`src/rtl/alu_control_unit_null.sv`:
```
// Registered decode stage for the null (non-arithmetic) instruction class: turns a
// 12-bit instruction plus the switch bank into the 55-bit ALU control word.
module alu_control_unit_null (
    input  logic        clk,
    input  logic        rst,
    input  logic [11:0] instruction,
    input  logic [15:0] switches,
    output logic [54:0] control_word,
    output logic        program_counter_increment,
    output logic [3:0]  alu_op,
    output logic [15:0] alu_a_altern,
    output logic [15:0] alu_b_altern,
    output logic [3:0]  alu_a_select,
    output logic [3:0]  alu_b_select,
    output logic        alu_a_source,
    output logic        alu_b_source,
    output logic [3:0]  alu_out_select,
    output logic [1:0]  alu_load_src,
    output logic        alu_store_to_mem,
    output logic        alu_store_to_stk
);

    typedef enum logic [3:0] {
        OP_UJMP = 4'b0000,
        OP_LDSW = 4'b0001,
        OP_DVGA = 4'b0010,
        OP_SWCL = 4'b0011
    } opcode_e;

    localparam logic [3:0] ALU_LEFT = 4'b0000;
    localparam logic [3:0] ALU_IADD = 4'b0001;

    localparam logic [1:0] LOAD_NONE = 2'b00;
    localparam logic [1:0] LOAD_ALU  = 2'b01;
    localparam logic [1:0] LOAD_MEM  = 2'b10;
    localparam logic [1:0] LOAD_STK  = 2'b11;

    logic [3:0]  opcode;
    logic [3:0]  fieldF1;
    logic [3:0]  fieldF2;

    logic        pcIncD;
    logic [3:0]  aluOpD;
    logic [15:0] aAlternD;
    logic [15:0] bAlternD;
    logic [3:0]  aSelectD;
    logic [3:0]  bSelectD;
    logic        aSourceD;
    logic        bSourceD;
    logic [3:0]  outSelectD;
    logic [1:0]  loadSrcD;
    logic        storeMemD;
    logic        storeStkD;

    logic [54:0] controlWordD;
    logic [54:0] controlWordQ;

    assign opcode  = instruction[11:8];
    assign fieldF1 = instruction[7:4];
    assign fieldF2 = instruction[3:0];

    // Memory/stack group encodes opcode bits as {1, write, stack, offset}.
    always_comb begin
        pcIncD     = 1'b1;
        aluOpD     = ALU_LEFT;
        aAlternD   = 16'h0000;
        bAlternD   = 16'h0000;
        aSelectD   = 4'h0;
        bSelectD   = 4'h0;
        aSourceD   = 1'b0;
        bSourceD   = 1'b0;
        outSelectD = 4'h0;
        loadSrcD   = LOAD_NONE;
        storeMemD  = 1'b0;
        storeStkD  = 1'b0;

        if (opcode[3]) begin
            aSelectD = fieldF1;
            bSelectD = fieldF2;
            aluOpD   = opcode[0] ? ALU_IADD : ALU_LEFT;
            if (opcode[2]) begin
                outSelectD = fieldF1;
                storeMemD  = ~opcode[1];
                storeStkD  = opcode[1];
            end else begin
                outSelectD = fieldF2;
                loadSrcD   = opcode[1] ? LOAD_STK : LOAD_MEM;
            end
        end else begin
            case (opcode_e'(opcode))
                OP_LDSW: begin
                    aluOpD     = fieldF1;
                    aAlternD   = switches;
                    aSourceD   = 1'b1;
                    bSelectD   = fieldF2;
                    outSelectD = fieldF2;
                    loadSrcD   = LOAD_ALU;
                end
                default: begin
                end
            endcase
        end
    end

    assign controlWordD = {pcIncD, aluOpD, aAlternD, bAlternD, aSelectD, bSelectD,
                           aSourceD, bSourceD, outSelectD, loadSrcD, storeMemD, storeStkD};

    always_ff @(posedge clk or posedge rst) begin
        if (rst) begin
            controlWordQ <= 55'h0;
        end else begin
            controlWordQ <= controlWordD;
        end
    end

    assign control_word              = controlWordQ;
    assign program_counter_increment = controlWordQ[54];
    assign alu_op                    = controlWordQ[53:50];
    assign alu_a_altern              = controlWordQ[49:34];
    assign alu_b_altern              = controlWordQ[33:18];
    assign alu_a_select              = controlWordQ[17:14];
    assign alu_b_select              = controlWordQ[13:10];
    assign alu_a_source              = controlWordQ[9];
    assign alu_b_source              = controlWordQ[8];
    assign alu_out_select            = controlWordQ[7:4];
    assign alu_load_src              = controlWordQ[3:2];
    assign alu_store_to_mem          = controlWordQ[1];
    assign alu_store_to_stk          = controlWordQ[0];

endmodule

```
`config.mk`:
```
export PLATFORM = asap7
export DESIGN_NAME = alu_control_unit_null
export DESIGN_NICKNAME = d
export VERILOG_FILES = /design/src/rtl/alu_control_unit_null.sv
export SDC_FILE = /design/constraint.sdc
export NUM_CORES = 1
export LEC_CHECK = 0
export BUFFER_PORTS_ARGS = -buffer_cell BUFx2_ASAP7_75t_R
export CORE_ASPECT_RATIO = 0.75
export CORE_UTILIZATION = 45
export CORNER = TC
export CTS_BUF_LIST = BUFx4_ASAP7_75t_R
export CTS_CLUSTER_DIAMETER = 8
export DETAILED_ROUTE_END_ITERATION = 8
export PLACE_DENSITY_LB_ADDON = 0.2
export SLEW_MARGIN = 5
export SYNTH_ARGS = -nofsm -noshare
export SYNTH_HDL_FRONTEND = slang
export SYNTH_SLANG_ARGS = --single-unit
```
`constraint.sdc`:
```
# times in ps, capacitances in fF
create_clock -name clk -period 165 [get_ports clk]
set_clock_uncertainty 5 [all_clocks]
set_input_delay 24.75 -clock clk [delete_from_list [all_inputs] [get_ports clk]]
set_output_delay 24.75 -clock clk [all_outputs]
set_load 5 [all_outputs]
```
Word level (Yosys, flattened, before mapping) --
Index checks and enable logic that the tools add are counted.
Storage, ports and cells: register bits after elaboration 38, input bits 30, output and inout port bits 110, word-level logic and storage cells 23
Cells by class: equality and inequality tests 1, muxes and demuxes 20, bitwise gates (word level) 1
Operator list (number):
- two-way mux 16 bit | 2
- two-way mux 4 bit | 7
- two-way mux 1 bit | 9
- equality test 4 x 1 -> 1 bit, second input constant | 1
- two-way mux 2 bit | 2
- inverter 1 bit | 1

Depth between registers and ports, before layout --
Gate-level depths: netlist of run 1.
depth in word-level cells 3, gate-level depth with buffers 4, gate-level depth less buffers 3

Least setup slack after synthesis of run 1 --
OpenSTA, ideal clock, no wires.
path type register -> output, start register controlWordQ[0] (netlist: control_word[0]), end output control_word[0], arrival 119.1 ps, data required time 135.2 ps, setup slack 16.2 ps, cell stages (with the launch flop) 3, buffers on the path 1, path through DFFASRHQNx1 INVx1 BUFx2
RTL lines:
- start: declaration | line 56 | logic [54:0] controlWordQ;
- start signal: assignment | line 112 | controlWordQ <= controlWordD;
- end: declaration | line 8 | output logic [54:0] control_word,
No word-level cell between the ends.

Worst setup path after layout of run 1 --
start register controlWordQ[4] (netlist: control_word[4]), end output alu_out_select[0]
RTL lines:
- end: declaration | line 17 | output logic [3:0] alu_out_select,
No word-level cell between the ends.

==> results of run 1 <==
## layer usage
metal  share of wire, %  up-vias  track usage, %
M7                    0        -               0
M6                    0        0               0
M5                   12        0            5.69
M4                   13       84            3.65
M3                   46      174            13.9
M2                   29      925            10.8
M1                    -      758               -
## Yosys cell counts, drive strengths merged
library cell,instances
TIEHI,1
TIELO,1
NOR2,1
AND2,34
DFFASRHQN,38
BUF,75
AND3,4
OA21,1
INV,42
AO21,3
AO32,4
## stage by stage
stage	instances	cell area [um2]	util (%)
after detailed placement	358	34.5	59.0
after global placement	358	34.5	59.0
after CTS	405	39.1	66.9
after global routing	412	39.6	67.8
final	412	39.6	67.8
after floorplan	275	30.8	-
## repair_timing
action / in CTS / in global routing
hold buffers: 40 / 7
endpoints found under the hold margin: 71 / 7
gates resized for setup: 68 / 4
setup endpoints to repair: 76 / 76
## worst max-delay path: cells and delay by family (launching register included)
kind / cells / cell delay [ps]
flops: 1 / 59
buf+inv: 2 / 42
## how the worst max path moves through the flow
stage / to / slack [ps] / depth (start not counted) / startpoint
after floorplan: control_word[0] / 16 / 2 / control_word[0]
after global placement: control_word[43] / -2 / 4 / instruction[9]
after detailed placement: control_word[43] / -4 / 4 / instruction[10]
after CTS: alu_store_to_mem / -22 / 2 / control_word[1]
after global routing: alu_a_altern[14] / -27 / 2 / control_word[48]
final: alu_out_select[0] / -20 / 2 / control_word[4]
## area by class of cell
class                   instances  area (um2)  area share, %
inverters                      42        1.84           4.63
flip-flops and latches         38        14.4           36.3
repair buffers                157        12.6           31.7
tie cells                      73        3.19           8.05
multi-input cells              47        5.53           13.9
well taps                      48        1.40           3.53
clock buffers                   7       0.714           1.80
## power by group
group          internal, W  switching, W
clock network    0.0000762     0.0000779
registers         0.000182    0.00000273
logic            0.0000634      0.000106
## cells by family after synthesis
group,after synthesis
and+or+nand+nor,39
AOI/OAI and AO/OA,8
buffers and inverters,117
DFF,38
other,2
==> flow_metrics.tcl, run 1 <==
set metrics [dict create \
    path_cells "INVx1 -> BUFx3" \
    largest_register_ffs 38 \
    hp-class "in -> reg" \
    num_io_pins 140 \
    synth_area_um2 27.7 \
    num_rows 24 \
    synth_comb_area_leader "buffers and inverters" \
    maxCapViolCount 0 \
    die_w_um 11.1 \
    whs_ps 2.24 \
    drive_gt1_share_pct 55.2 \
    worst-slew-pin-transition_ps 69.8 \
    rsz0062_at_grt "true" \
    wire_per_inst_um 1.31 \
    dp_slack_ps -4.35 \
    irDropWorstVdd_mv 3.48 \
    place_congestion 0.517 \
    cts_inserted_buffers 5 \
    ys_warn_count 1 \
    overflow 0 \
    synthAdderAreaFrac_pct 0 \
    synth_cell_types 14 \
    core_area_um2 58.4 \
    hpwl_um 442 \
    outcome "finished with violations" \
    cp.required_ps 135 \
    wl_m2_um 155 \
    grt_usage_pct 6.89 \
    synthCells 204 \
    min_from "instruction[4]" \
    critPathLaunchType "flop" \
    synth-simple-area-share_pct 16.9 \
    route.detailed.drc 0 \
    grt_pass1_wl_um 836 \
    cellPowerDensity_nw_per_um2 12800 \
    initial_core_util_pct 47.4 \
    cp-end-kind "output port" \
    slew_headroom_pct 78.2 \
    m4_length_um 69 \
    worst_ep_arrival_time_ps 156 \
    cts_buffer_depth 2 \
    ys_seq_area_share_pct 52.0 \
    synth_xor_area_share_pct 0 \
    dr_total_vias 1941 \
    netlist_top_cells_area "DFFASRHQNx1 52%, BUFx2 19%, AND2x4 10%, INVx1 6.6%, AND2x2 4.7%" \
    total_power_w 0.000507 \
    slew_violations 0 \
    tns_ps -1303 \
    port_buffers 105 \
    drt_iter0_markers 19 \
    totalWireLength_um 539 \
    die_y_um 8.79 \
    hold_depth 3 \
    syn_avg_cell_area_um2 0.136 \
    antenna_left 0 \
    final_cell_mix "80 x BUFx2, 77 x BUFx3, 42 x INVx1, 39 x TIEHIx1, 38 x DFFASRHQNx1" \
    clk_pin_slew_ps 21 \
    grt_max_degree 23 \
    violations "negative setup slack" \
    final_common_cell "BUFx2" \
    area_delta_synth_final_pct 43.1 \
    setup_viol_count_final 76 \
    num_antenna_cells 0 \
    firstDrtPassIters 2 \
    cts_num_sinks 38 \
    yosys_register_bits 38 \
    synth_top_area_share_pct 52.0 \
    crit_type "reg -> out" \
    cts_setup_buffers 0 \
    fillers 331 \
    first_global_vias 1960 \
    worst_slack_ps -20.5 \
    cp_slowest_cell "DFFASRHQNx1" \
    final_nets 394 \
    whs_endpoint "control_word[14]" \
    synth_compound_area_share_pct 3.00 \
    cts-htree-levels 2 \
    vias_per_cell 4.71 \
    p_leak_nw 33.3 \
    max_stage_delay_ps 59 \
    cts-root-buf "BUFx4" \
    fmax_mhz 5390 \
    dieArea_um2 97.3 \
    hold_viol 0 \
    fin_crit_sh_pct 112 \
    routed-wl-m3_um 248 \
    critPathMaxFanout 2 \
    layout_min_cycle_time_ps 185 \
    cts_tree "built" \
    yosysTopAreaCell "DFFASRHQNx1" \
]
(Power assumes the default switching activity.)
==> run 2, diff against run 1 <==
--- a/config.mk
+++ b/config.mk
@@ -7,6 +7,7 @@
 export LEC_CHECK = 0
 export BUFFER_PORTS_ARGS = -buffer_cell BUFx2_ASAP7_75t_R
 export CORE_ASPECT_RATIO = 0.75
+export CORE_MARGIN = 2
 export CORE_UTILIZATION = 45
 export CORNER = TC
 export CTS_BUF_LIST = BUFx4_ASAP7_75t_R
==> run 2 against run 1 <==
The flow still finishes with violations (negative setup slack). Worst hold slack got worse by 1.3 ps. Utilization grew 0.53 points. Cell count stayed put. Highest routed layer unchanged.
==> flow_metrics.tcl, run 2 (same netlist as run 1, synthesis figures left out) <==
set metrics [dict create \
    cellPowerDensity_nw_per_um2 12600 \
    crit_type "reg -> out" \
    worst_slack_ps -21.6 \
    cp_slowest_cell "DFFASRHQNx1" \
    final_nets 393 \
    m2_usage_pct 8.97 \
    drive_gt1_share_pct 55.2 \
    hp-class "in -> reg" \
    grt_pass1_wl_um 1030 \
    dieArea_um2 141 \
    top_usage_layer "M3" \
    worst_ep_arrival_time_ps 157 \
    grt_use_m3_pct 12.6 \
    critPathLaunchType "flop" \
    fin_util_pct 68.4 \
    cts_buffer_depth 2 \
    num_antenna_cells 0 \
    path_cells "INVx1 -> BUFx3" \
    hold_viol 0 \
    antenna_left 0 \
    final_common_cell "BUFx3" \
    whs_endpoint "control_word[12]" \
    seq_area_um2 14.4 \
    multi_input_area_um2 5.53 \
    maxCapViolCount 0 \
    grt_max_degree 39 \
    dp_slack_ps -2.33 \
    worst-slew-pin-transition_ps 67.6 \
    num_rows 24 \
    first_global_vias 2009 \
    route.detailed.drc 0 \
    outcome "finished with violations" \
    critPathMaxFanout 2 \
    totalWireLength_um 701 \
    slew_headroom_pct 78.9 \
    setup_viol_count_final 76 \
    area_delta_synth_final_pct 43.4 \
    place_congestion 0.519 \
    cp.required_ps 135 \
    num_io_pins 140 \
    grt_util_m4_pct 3.26 \
    fmax_mhz 5360 \
    path_buf_inv 2 \
    final_cell_mix "79 x BUFx3, 75 x BUFx2, 42 x INVx1, 39 x TIEHIx1, 38 x DFFASRHQNx1" \
    vias_per_cell 4.80 \
    initial_core_util_pct 47.7 \
    core_area_um2 58.1 \
    rsz0062_at_grt "true" \
    cts_inserted_buffers 5 \
    fin_crit_sh_pct 113 \
    hpwl_um 592 \
    instances_no_fill 412 \
    drt_iter0_markers 73 \
    firstDrtPassIters 2 \
    cts-root-buf "BUFx4" \
    irDropWorstVdd_mv 4.19 \
    largest_register_ffs 38 \
    hold_depth 3 \
    cts_tree "built" \
    die_w_um 13.1 \
    slew_violations 0 \
    cts_num_sinks 38 \
    p_leak_nw 33.6 \
    cts_setup_buffers 0 \
    critical-path-top-delay-family "flip-flops" \
    grt_usage_pct 5.87 \
    cp-end-kind "output port" \
    cts-htree-levels 2 \
    wire_per_inst_um 1.70 \
    overflow 0 \
    clk_pin_slew_ps 21 \
    violations "negative setup slack" \
    tns_ps -1421 \
    min_from "instruction[2]" \
    fillers 321 \
    layout_min_cycle_time_ps 187 \
    dr_total_vias 1977 \
    die_y_um 10.8 \
    placed_cells 358 \
    max_stage_delay_ps 60 \
    port_buffers 105 \
]
run 2: where the power goes:
part | switching, W | internal [W] | total, W
Sequential | 0.00000286 | 0.000181 | 0.000184
Clock | 0.0000864 | 0.0000595 | 0.000146
Combinational | 0.000107 | 0.0000641 | 0.000171
Total | 0.000197 | 0.000305 | 0.000502
run 2: metal layers:
layer / wire, um / vias to the layer above
M7: 0 / -
M6: 0 / 0
M5: 80 / 0
M4: 92 / 83
M3: 328 / 176
M2: 199 / 961
M1: - / 757
run 2: how the worst max path moves through the flow:
stage / slack (ps) / from / cells after the start / to
floorplan: 16 / control_word[0] / 2 / control_word[0]
global placement: -0.7 / instruction[9] / 4 / control_word[52]
detailed placement: -2 / instruction[9] / 4 / control_word[51]
CTS: -23 / control_word[50] / 2 / alu_op[0]
global route: -28 / control_word[48] / 2 / control_word[48]
finish: -22 / control_word[48] / 2 / control_word[48]
run 2: cell type report:
cell class              instances  share of cell area [%]
clock buffers                   5                    1.28
clock inverters                 3                   0.441
tie cells                      73                    8.04
flip-flops and latches         38                    36.3
repair buffers                156                    31.9
multi-input cells              47                    13.9
well taps                      48                    3.52
inverters                      42                    4.63
run 2: repair_timing:
| item | 4_1_cts | 5_1_grt |
|---|---|---|
| gates resized for setup | 66 | 10 |
| setup endpoints to repair | 76 | 76 |
| hold buffers | 44 | 2 |
| hold endpoints to repair | 72 | 2 |
run 2: through the flow:
step | cell area (um2) | total power, W | hold WS (ps)
floorplan | 30.8 | 0.000312 | 21.4
global placement | 34.6 | 0.000333 | 43.4
detailed placement | 34.6 | 0.000334 | 43.4
CTS | 39.4 | 0.000504 | 0.394
global route | 39.7 | 0.000520 | 0.0979
finish | 39.7 | 0.000502 | 0.887
run 2: tightest hold or removal path, stage by stage:
cell and delay, ps:
BUFx2 15, BUFx2 18, AND2x2 19
==> run 3, diff against run 2 <==
--- a/config.mk
+++ b/config.mk
@@ -14,6 +14,7 @@
 export CTS_CLUSTER_DIAMETER = 8
 export DETAILED_ROUTE_END_ITERATION = 8
 export PLACE_DENSITY_LB_ADDON = 0.2
+export RECOVER_POWER = 25
 export SLEW_MARGIN = 5
 export SYNTH_ARGS = -nofsm -noshare
 export SYNTH_HDL_FRONTEND = slang
==> run 3 against run 2 <==
The run still ends with negative setup slack unresolved. Worst hold slack hardly changed. Wire length is 0.43% higher. First-iteration DRC count is 27% higher. Count of clock-buffer cells in the layout stayed put. Global-route usage stayed put. Largest cell class unchanged. Worst setup slack worse by 0.091 ps. Sequential cell count stayed put.
==> flow_metrics.tcl, run 3 (same netlist as run 1, synthesis figures left out) <==
set metrics [dict create \
    hold_viol 0 \
    cellPowerDensity_nw_per_um2 12600 \
    port_buffers 105 \
    area_delta_synth_final_pct 43.1 \
    violations "negative setup slack" \
    cp.required_ps 135 \
    place_area_um2 34.6 \
    overflow 0 \
    grt_usage_pct 5.87 \
    dr_total_vias 1971 \
    fmax_mhz 5360 \
    max_stage_delay_ps 60 \
    path_cells "INVx1 -> BUFx3" \
    num_io_pins 140 \
    num_antenna_cells 0 \
    cts_inserted_buffers 5 \
    cts_buffer_depth 2 \
    cp_slowest_cell "DFFASRHQNx1" \
    rsz0062_at_grt "true" \
    setup_viol_count_final 76 \
    seq_power_share_pct 36.8 \
    m4_length_um 92 \
    clk_pin_slew_ps 22 \
    p_comb_share_pct 34.1 \
    num_rows 24 \
    worst_slack_ps -21.7 \
    worst-slew-pin-transition_ps 170 \
    layout_min_cycle_time_ps 187 \
    worst_ep_arrival_time_ps 157 \
    die_y_um 10.8 \
    first_global_vias 2009 \
    core_area_um2 58.1 \
    hp-class "in -> reg" \
    firstDrtPassIters 2 \
    power.switching_w 0.000197 \
    final_common_cell "BUFx3" \
    dieArea_um2 141 \
    final_nets 393 \
    p_int_w 0.000304 \
    top_layer "M5" \
    place_congestion 0.519 \
    wl_m2_um 199 \
    cts_setup_buffers 0 \
    hold_depth 3 \
    drt_iter0_markers 93 \
    maxCapViolCount 0 \
    critPathLaunchType "flop" \
    path_buf_inv 2 \
    critical-path-top-delay-family "flip-flops" \
    route.detailed.drc 0 \
    crit_type "reg -> out" \
    cts_tree "built" \
    grt_pass1_wl_um 1030 \
    p_sw_share_pct 39.2 \
    drive_gt1_share_pct 55.2 \
    cts-root-buf "BUFx4" \
    wire_per_inst_um 1.71 \
    routed-wl-m3_um 331 \
    fin_crit_sh_pct 113 \
    final_cell_mix "79 x BUFx3, 76 x BUFx2, 42 x INVx1, 39 x TIEHIx1, 38 x DFFASRHQNx1" \
    cts_num_sinks 38 \
    hpwl_um 592 \
    outcome "finished with violations" \
    initial_core_util_pct 47.7 \
    p_clk_share_pct 29.1 \
    cts-htree-levels 2 \
    critPathMaxFanout 2 \
    irDropWorstVdd_mv 4.19 \
    final_area_um2 39.6 \
    grt_max_degree 39 \
    whs_ps 0.892 \
    p_leak_nw 33.4 \
    min_from "instruction[2]" \
    die_w_um 13.1 \
    whs_endpoint "control_word[12]" \
    totalWireLength_um 704 \
    antenna_left 0 \
    vias_per_cell 4.78 \
    largest_register_ffs 38 \
    slew_violations 0 \
    slew_headroom_pct 47.0 \
    cp-end-kind "output port" \
]
-- run 3: cell types whose count changed in the layout (fill, tap and decap cells not counted) --
| cell | delta |
|---|---|
| BUFx2 | +1 |
| BUFx6f | -1 |
-- run 3: how the worst max path moves through the flow --
stage                startpoint               end  cells past startpoint
6_report       control_word[48]  control_word[48]                      2
5_1_grt        control_word[48]  control_word[48]                      2
4_1_cts        control_word[50]         alu_op[0]                      2
3_5_place_dp     instruction[9]  control_word[51]                      4
3_3_place_gp     instruction[9]  control_word[52]                      4
2_1_floorplan   control_word[0]   control_word[0]                      2
-- run 3: power by group through the flow --
| stage | clock, W | combinational, W | sequential [W] |
|---|---|---|---|
| after detailed placement | 0 | 0.000144 | 0.000190 |
| after global routing | 0.000156 | 0.000178 | 0.000185 |
| after global placement | 0 | 0.000144 | 0.000189 |
| after CTS | 0.000150 | 0.000170 | 0.000184 |
| after floorplan | 0 | 0.000123 | 0.000189 |
| final | 0.000146 | 0.000171 | 0.000184 |
-- run 3: per-layer routing --
layer  up-vias  GRT usage (%)
M5           0           3.92
M7           -              0
M1         757              -
M4          83           3.26
M6           0              0
M2         954           8.97
M3         177           12.6
-- run 3: per-stage QoR --
step / util, % / setup slack, ps / TNS, ps / power, W / std cells
6_report: 68.2 / -21.7 / -1422 / 0.000501 / 412
5_1_grt: 68.2 / -27.7 / -1868 / 0.000519 / 412
4_1_cts: 67.9 / -23.1 / -1582 / 0.000504 / 410
3_5_place_dp: 59.5 / -2.33 / -28.2 / 0.000334 / 358
3_3_place_gp: 59.5 / -0.660 / -3.03 / 0.000333 / 358
2_1_floorplan: - / 16.2 / 0 / 0.000312 / 275
-- run 3: layout make-up --
cell class	count	area (um2)
clock buffer	5	0.510
multi-input combinational	47	5.53
tie	73	3.19
sequential	38	14.4
timing repair buffer	156	12.6
clock inverter	3	0.175
fill	320	18.4
inverter	42	1.84
tap	48	1.40
-- run 3: repair_timing --
action / 4_1_cts / 5_1_grt
endpoints found under the hold margin: 72 / 2
endpoints found under the setup margin: 76 / 76
resized for setup: 66 / 10
hold buffers: 44 / 2
cloned: 0 / 0
